**src/rtl/round_timer_pkg.sv**
```systemverilog
// Shared game definitions: round-timer state encoding and seconds arithmetic helpers.
package round_timer_pkg;

  typedef enum logic [1:0] {
    StIdle    = 2'd0,
    StRun     = 2'd1,
    StPause   = 2'd2,
    StExpired = 2'd3
  } state_e;

  localparam int unsigned SecW = 5;
  localparam logic [SecW-1:0] SecMax = 5'd31;

  // Clamp a one-bit-wider intermediate back into the seconds range.
  function automatic logic [SecW-1:0] sat_sec(input logic [SecW:0] v);
    return (v > {1'b0, SecMax}) ? SecMax : v[SecW-1:0];
  endfunction

endpackage

```
**src/rtl/round_timer_bin5_to_bcd.sv**
```systemverilog
// Combinational 5-bit binary to two-digit BCD; the caller registers the result.
module bin5_to_bcd
  import round_timer_pkg::*;
(
  input  logic [SecW-1:0] bin_i,
  output logic [3:0]      tens_o,
  output logic [3:0]      ones_o
);

  always_comb begin
    tens_o = 4'd0;
    ones_o = bin_i[3:0];
    if (bin_i >= SecW'(30)) begin
      tens_o = 4'd3;
      ones_o = 4'(bin_i - SecW'(30));
    end else if (bin_i >= SecW'(20)) begin
      tens_o = 4'd2;
      ones_o = 4'(bin_i - SecW'(20));
    end else if (bin_i >= SecW'(10)) begin
      tens_o = 4'd1;
      ones_o = 4'(bin_i - SecW'(10));
    end
  end

endmodule

```
**src/rtl/round_timer.sv**
```systemverilog
// Per-round countdown timer: one-second prescaler, pause/bonus/abort control, BCD display.
module round_timer
  import round_timer_pkg::*;
#(
  parameter int unsigned TICK_CYCLES = 100000000,
  parameter int unsigned WARN_SEC    = 3,
  parameter int unsigned BONUS_SEC   = 2
) (
  input  logic            clk,
  input  logic            rst_n,
  input  logic [SecW-1:0] timer_i,
  input  logic            start_i,
  input  logic            pause_i,
  input  logic            abort_i,
  input  logic            add_sec_i,
  output logic [SecW-1:0] remaining_o,
  output logic [3:0]      bcd_tens_o,
  output logic [3:0]      bcd_ones_o,
  output logic            running_o,
  output logic            warn_o,
  output logic            expired_o
);

  localparam int unsigned PresW = (TICK_CYCLES > 1) ? $clog2(TICK_CYCLES) : 1;
  localparam int unsigned SumW  = SecW + 1;
  localparam logic [PresW-1:0] TickLast = PresW'(TICK_CYCLES - 1);
  localparam logic [SumW-1:0]  Bonus    = SumW'(BONUS_SEC);

  state_e           state_q, state_d;
  logic [PresW-1:0] presc_q, presc_d;
  logic [SecW-1:0]  rem_q, rem_d;
  logic [3:0]       tens_q, tens_d, ones_q, ones_d;
  logic             running_q, running_d;
  logic             warn_q, warn_d;
  logic             expired_q, expired_d;
  logic             tick;
  logic [SumW-1:0]  sum;

  always_comb begin
    state_d   = state_q;
    presc_d   = presc_q;
    rem_d     = rem_q;
    expired_d = 1'b0;
    tick      = 1'b0;
    sum       = '0;
    if (abort_i) begin
      state_d = StIdle;
      rem_d   = '0;
      presc_d = '0;
    end else if (start_i) begin
      presc_d = '0;
      if (timer_i != '0) begin
        state_d = StRun;
        rem_d   = timer_i;
      end else begin
        state_d   = StExpired;
        rem_d     = '0;
        expired_d = 1'b1;
      end
    end else if (state_q == StRun || state_q == StPause) begin
      // The prescaler advances on every cycle pause is low, so a pause costs exactly its length.
      state_d = pause_i ? StPause : StRun;
      if (!pause_i) begin
        if (presc_q == TickLast) begin
          presc_d = '0;
          tick    = 1'b1;
        end else begin
          presc_d = presc_q + 1'b1;
        end
      end
      sum   = {1'b0, rem_q} + (add_sec_i ? Bonus : '0) - {{SecW{1'b0}}, tick};
      rem_d = sat_sec(sum);
      if (tick && sum == '0) begin
        state_d   = StExpired;
        presc_d   = '0;
        expired_d = 1'b1;
      end
    end
  end

  always_comb begin
    running_d = (state_d == StRun);
    warn_d    = (state_d == StRun || state_d == StPause) && (rem_d != '0) &&
                (32'(rem_d) <= WARN_SEC);
  end

  bin5_to_bcd u_bcd (
    .bin_i  (rem_d),
    .tens_o (tens_d),
    .ones_o (ones_d)
  );

  always_ff @(posedge clk or negedge rst_n) begin
    if (!rst_n) begin
      state_q   <= StIdle;
      presc_q   <= '0;
      rem_q     <= '0;
      tens_q    <= '0;
      ones_q    <= '0;
      running_q <= 1'b0;
      warn_q    <= 1'b0;
      expired_q <= 1'b0;
    end else begin
      state_q   <= state_d;
      presc_q   <= presc_d;
      rem_q     <= rem_d;
      tens_q    <= tens_d;
      ones_q    <= ones_d;
      running_q <= running_d;
      warn_q    <= warn_d;
      expired_q <= expired_d;
    end
  end

  assign remaining_o = rem_q;
  assign bcd_tens_o  = tens_q;
  assign bcd_ones_o  = ones_q;
  assign running_o   = running_q;
  assign warn_o      = warn_q;
  assign expired_o   = expired_q;

endmodule

```
**config.mk**
```make
export PLATFORM = ihp-sg13g2
export DESIGN_NAME = round_timer
export DESIGN_NICKNAME = d
export VERILOG_FILES = /design/src/rtl/round_timer_pkg.sv /design/src/rtl/round_timer_bin5_to_bcd.sv /design/src/rtl/round_timer.sv
export SDC_FILE = /design/constraint.sdc
export NUM_CORES = 1
export LEC_CHECK = 0
export CAP_MARGIN = 25
export CORE_MARGIN = 22
export CORE_UTILIZATION = 63
export CTS_CLUSTER_DIAMETER = 30
export DETAILED_ROUTE_END_ITERATION = 16
export DONT_BUFFER_PORTS = 1
export PLACE_DENSITY_LB_ADDON = 0.25
export RECOVER_POWER = 50
export SLEW_MARGIN = 20
export SYNTH_ARGS = -nofsm -noshare
export SYNTH_HDL_FRONTEND = slang
export SYNTH_HIERARCHICAL = 1
export SYNTH_SLANG_ARGS = --single-unit
```
**constraint.sdc**
```tcl
create_clock -name clk -period 1.81 [get_ports clk]
set_input_delay 0.2715 -clock clk [delete_from_list [all_inputs] [get_ports clk]]
set_output_delay 0.2715 -clock clk [all_outputs]
set_load 0.1 [all_outputs]
```
==> flow_summary.ini, run 1 <==
[floorplan]
num_rows = 22
start_util = 0.645
dieHeight_um = 129
pin_count = 27
die-area_um2 = 16700
core_area_um2 = 7070
die_w_um = 129
nWellTaps = 0

[global_route]
grt_pass1_vias = 2067
gr-total-overflow = 0
grt_pass1_wl_um = 12300
grt_max_degree = 46
grt_use_total = 0.0666
grt_antenna_before_repair = 0

[routing]
first_pass_iters = 4
ant_nets = 0
totalWireLength_um = 7780
post_drt_wl_per_cell_um = 24.3
drtIter0Drc = 180
dr_total_vias = 2089
drc = 0
vias_per_cell = 6.53

[timing]
clock_skew_ns = 0.00628
relSlewSlack = 0.792
tightestPinTransition_ns = 0.522
fin_ws_ns = 0.0156
post-route-period-util = 0.991
fin_tns_setup_ns = 0
drv_fanout = 0
rsz0062_at_grt = yes
finalSetupViolCount = 0
finalHoldViolCount = 0
fmax_mhz = 557
period_needed_ns = 1.79
maxSlewViolCount = 0

[finish]
diodes = 0
drive_gt1_frac = 0.0719
layout_common_cells = nor2_1 (46), dfrbpq_1 (45), buf_1 (32)
multi_input_area_um2 = 2220
final_nets = 330
num-fill-cells = 326
fin_area_um2 = 4890
seq_area_um2 = 2200
area.growth.synth_to_final_pct = 7.16
postLayoutCoreUtil = 0.692
final_common_cell = nor2_1
fin_cells = 320

[synth]
synth_mux_area_frac = 0.00796
synth_top_area_frac = 0.484
synth_simple_gate_area_frac = 0.307
synthesis.yosys.warnings = 4
synthFlopType = dfrbpq_1
synth_xor_area_frac = 0.0764
synth_comb_area_leader = simple AND/OR/NAND/NOR gates
synth_cell_type_count = 32
yosys-top-cells-area = dfrbpq_1 (48%), nor2_1 (7.5%), xor2_1 (4.1%), nand2_1 (3.8%), o21ai_1 (3.8%)
seq_area_frac_synth = 0.484
yosysTopAreaCell = dfrbpq_1
synth-compound-area-share = 0.0855
avgSynthCellArea_um2 = 15.8
yosys_register_bits = 45
netlist_instances = 288
netlist_area_um2 = 4560

[critical_path]
crit_arrival_ns = 1.90
worstPathRequired_ns = 1.91
crit_fanout = 6
r2r_start = presc_q[23]
worst-setup-path-type = reg -> reg
critPathLaunch = presc_q[23]
r2r_setup_slack_ns = 0.02
end_kind = flip-flop
critPathLaunchType = flip-flop

[power_and_ir_drop]
leakagePower_nw = 158
powerDensity_nw_per_um2 = 399
ir_worst_vdd_mv = 5.22

[min_path]
min_from = abort_i
min_path_type = in -> reg

[clocking]
clock-sinks = 45
cts_root_buf = buf_4
hold_buffers = 0
clk_path_buf_depth = 2
numCtsBuffers = 9
cts_tree = built
cts_max_level = 3
clk_latency_ns = 0.23
clk_pin_slew_worst_paths_ns = 0.04

[placed_design]
place_area_um2 = 4650
dpl.cell_count = 302
pre_cts_slack_ns = -0.0132
gp_congestion = 0.483
dp_hpwl_um = 5830
io_buffers = 0

[outcome]
run_status = complete, no violations

[flow_run]
cap_violations = 0
[cell type report]
cell class | instances | area share
Multi-Input combinational cell | 218 | 0.455
Sequential cell | 45 | 0.451
Timing Repair Buffer | 33 | 0.0494
Clock buffer | 9 | 0.0267
Inverter | 10 | 0.0111
Clock inverter | 3 | 0.00334
Tie cell | 2 | 0.00297
[worst paths after layout]
kind / to / cells after the start
min in group asynchronous: bcd_tens_o[0] / 0
min: state_q[0] / 1
max: bcd_ones_o[1] / 10
max in group asynchronous: presc_q[4] / 0
min reg2reg: presc_q[12] / 2
max reg2reg: bcd_ones_o[1] / 10
[stage by stage]
step / total power, mW / hold WS [ns]
floorplan: 1.55 / 0.274
global placement: 1.57 / 0.303
detailed placement: 1.57 / 0.314
CTS: 1.96 / 0.0887
global route: 2.02 / 0.0665
finish: 1.95 / 0.0979
[logic make-up after synthesis]
| family | after synthesis |
|---|---|
| muxes | 2 |
| and+or+nand+nor | 153 |
| DFF | 45 |
| xor gates and xnor gates | 24 |
| AOI/OAI and AO/OA | 39 |
| other | 1 |
| buffers and inverters | 24 |
[worst max-delay path: stages, from the launching register on]
cell      delay, ns
dfrbpq_1       0.22
nand4_1        0.18
nor4_2         0.16
buf_1          0.13
and4_2         0.22
mux2_1         0.18
a22oi_1        0.14
a21oi_2        0.16
and2_1         0.11
o21ai_1        0.10
nand2_1        0.07
[timing repair]
item / CTS / global route
resized for setup: 2 / 7
setup endpoints to repair: 2 / 5
pin swaps: 0 / 3
setup buffers: 0 / 6
[flip-flops by register name, indices dropped and copies added, names as in the netlist]
register	count
running_o	1
remaining_o	5
state_q	2
bcd_tens_o	4
presc_q	27
expired_o	1
bcd_ones_o	4
warn_o	1
[cells in the mapped netlist (all sizes together) (4+ instances only)]
library cell / n
a21oi: 7
a22oi: 8
and2: 7
and4: 11
buf: 14
dfrbpq: 45
inv: 10
nand2: 24
nand2b: 4
nand3: 15
nand4: 12
nor2: 47
nor2b: 4
nor3: 16
nor4: 5
o21ai: 19
xnor2: 11
xor2: 13
[report_power, final]
| part | internal (mW) | switching (mW) |
|---|---|---|
| Clock | 0.188 | 0.208 |
| Combinational | 0.0374 | 0.0863 |
| Sequential | 1.37 | 0.0621 |
[metal layers]
layer   GRT usage  wire [um]  share of wire  up-vias
Metal1          -          -              -     1097
Metal3      0.104       3480           0.45       43
Metal4          0        208          0.027        0
Metal2      0.171       4090           0.53      949
Metal5          0          0              0        -
Note: power is estimated with default switching activity, not from simulation.
==> run 2, diff against run 1 <==
- ABC_AREA: default -> 1
==> run 2 against run 1 <==
  * The run now ends with setup timing unresolved
  * Routed wire length is 25% higher
  * Total power is 12% higher
  * Synthesized cell count grew 12%
  * Die area down 0.32%
  * Largest cell class is now flip-flops and latches
==> flow_summary.ini, run 2 <==
[finish]
final_nets = 449
fin_area_um2 = 5630
largest_register_ffs = 27
fin_cells = 443
layout_common_cells = buf_1 (105), inv_1 (49), dfrbpq_1 (43)
diodes = 0
top_register = presc_q
drive_gt1_frac = 0.158
area.growth.synth_to_final_pct = 24.0
final_common_cell = buf_1

[critical_path]
end_kind = flip-flop
worstPathRequired_ns = 1.92
crit_arrival_ns = 2.04
worst-setup-path-type = reg -> reg
critPathLaunchType = flip-flop
r2r_setup_slack_ns = -0.11
crit_fanout = 4

[timing]
relSlewSlack = 0.818
fin_ws_ns = -0.115
period_needed_ns = 1.92
tightestPinTransition_ns = 0.456
fmax_mhz = 520
clock_skew_ns = 0.0135
finalHoldViolCount = 0
drv_fanout = 0
rsz0062_at_grt = yes
finalSetupViolCount = 11
maxSlewViolCount = 0
post-route-period-util = 1.06

[routing]
vias_per_cell = 5.87
first_pass_iters = 4
post_drt_wl_per_cell_um = 22.0
totalWireLength_um = 9760
drc = 0
ant_nets = 0
dr_total_vias = 2599
drtIter0Drc = 198

[outcome]
run_status = finished, violations left
violations = setup timing

[clocking]
hold_buffers = 0
clk_path_buf_depth = 2
clk_pin_slew_worst_paths_ns = 0.06
clock-sinks = 45
numCtsBuffers = 9
clk_latency_ns = 0.24
cts_tree = built
cts_max_level = 3
cts_root_buf = buf_4

[global_route]
grt_pass1_vias = 2456
grt_max_degree = 46
grt_antenna_before_repair = 0
grt_pass1_wl_um = 14800
gr-total-overflow = 0
grt_use_total = 0.0821

[placed_design]
io_buffers = 0
dp_hpwl_um = 6180
dpl.cell_count = 367
gp_congestion = 0.525
place_area_um2 = 4870

[floorplan]
die-area_um2 = 16600
num_rows = 22
start_util = 0.646
core_area_um2 = 7030
pin_count = 27
dieHeight_um = 129
die_w_um = 129
nWellTaps = 0

[synth]
synthesis.yosys.warnings = 4
yosys-top-cells-area = dfrbpq_1 (49%), nand2_1 (7.0%), inv_1 (5.9%), o21ai_1 (5.2%), nand3_1 (5.0%)
netlist_area_um2 = 4540
yosys_register_bits = 45
synth_common_cells = inv_1 (49), dfrbpq_1 (45), nand2_1 (44)
yosysTopAreaCell = dfrbpq_1
synth_cell_type_count = 28
seq_area_frac_synth = 0.486
yosysMostFrequentCell = inv_1
avgSynthCellArea_um2 = 14.1
synth_top_area_frac = 0.486
netlist_instances = 322
synthFlopType = dfrbpq_1

[power_and_ir_drop]
power_mw = 2.19
leakagePower_nw = 120
ir_worst_vdd_mv = 7.56
powerDensity_nw_per_um2 = 390

[min_path]
min_path_type = in -> reg

[flow_run]
cap_violations = 0
-- run 2: cell count changes after synthesis, sizes merged, moves of 10 or more --
cell	previous run	this run
nand2	24	52
nor2	47	36
xor2	13	2
nand3	15	25
inv	10	54
and4	11	0
-- run 2: layout make-up --
class,count,area [um^2]
Multi-Input combinational cell,216,2070
Sequential cell,45,2210
Clock inverter,3,16.3
Clock buffer,13,160
Fill cell,294,1400
Tie cell,2,14.5
Inverter,54,308
Timing Repair Buffer,110,849
-- run 2: path summary, 6_finish.rpt --
kind / from / cells past startpoint / end
worst max register to register: presc_q[2] / 20 / bcd_ones_o[1]
max in group asynchronous: rst_n / 0 / remaining_o[0]
min in group asynchronous: rst_n / 0 / state_q[0]
worst min-delay path: abort_i / 1 / state_q[0]
worst min register to register: presc_q[12] / 2 / presc_q[12]
worst max-delay path: presc_q[2] / 20 / bcd_ones_o[1]
-- run 2: cell families after synthesis --
kind of cell | Yosys count | synth area share
AO/OA/AOI/OAI | 45 | 0.0964
XOR/XNOR | 10 | 0.0320
buffers and inverters | 60 | 0.0780
flip-flops | 45 | 0.486
other | 1 | 0.00160
AND/OR/NAND/NOR | 161 | 0.306
-- run 2: through the flow --
step	setup WS [ns]	util	setup TNS [ns]	hold slack [ns]
final	-0.115	0.801	-0.740	0.110
after global routing	-0.238	0.801	-2.48	0.0830
after CTS	0.0000766	0.773	0	0.0855
after detailed placement	-0.0266	0.693	-0.0546	0.280
after global placement	-0.00529	0.693	-0.00529	0.277
after floorplan	0.0501	-	0	0.261
-- run 2: critical path, cell delays in order (launching register included) --
cell	delay, ns
dfrbpq_2	0.20
nand3_1	0.13
nor2_2	0.10
nand2_2	0.08
nor3_2	0.12
nand3_1	0.09
buf_4	0.10
nand2_2	0.05
nand2b_2	0.04
o21ai_1	0.07
buf_2	0.13
nand2_2	0.07
nand2b_1	0.10
a22oi_1	0.11
inv_2	0.06
buf_2	0.09
inv_1	0.04
nand2_2	0.06
nand2_1	0.06
nand3_1	0.07
nand2_1	0.04
-- run 2: power breakdown --
group          switching [mW]  internal (mW)
registers               0.112           1.39
logic                   0.159         0.0808
clock network           0.241          0.213
total                   0.512           1.68
-- run 2: routing by layer --
layer   vias up  routed length (um)  GRT usage
Metal2     1151                5130      0.223
Metal5        -                  25          0
Metal4        3                 915    0.00876
Metal1     1321                   -          -
Metal3      124                3680      0.113
-- run 2: timing repair --
item                                    CTS  global route
endpoints found under the setup margin    4            19
gates resized for setup                   4            31
pin swaps                                 9            28
endpoints found under the hold margin     0             0
setup buffers                            52            19
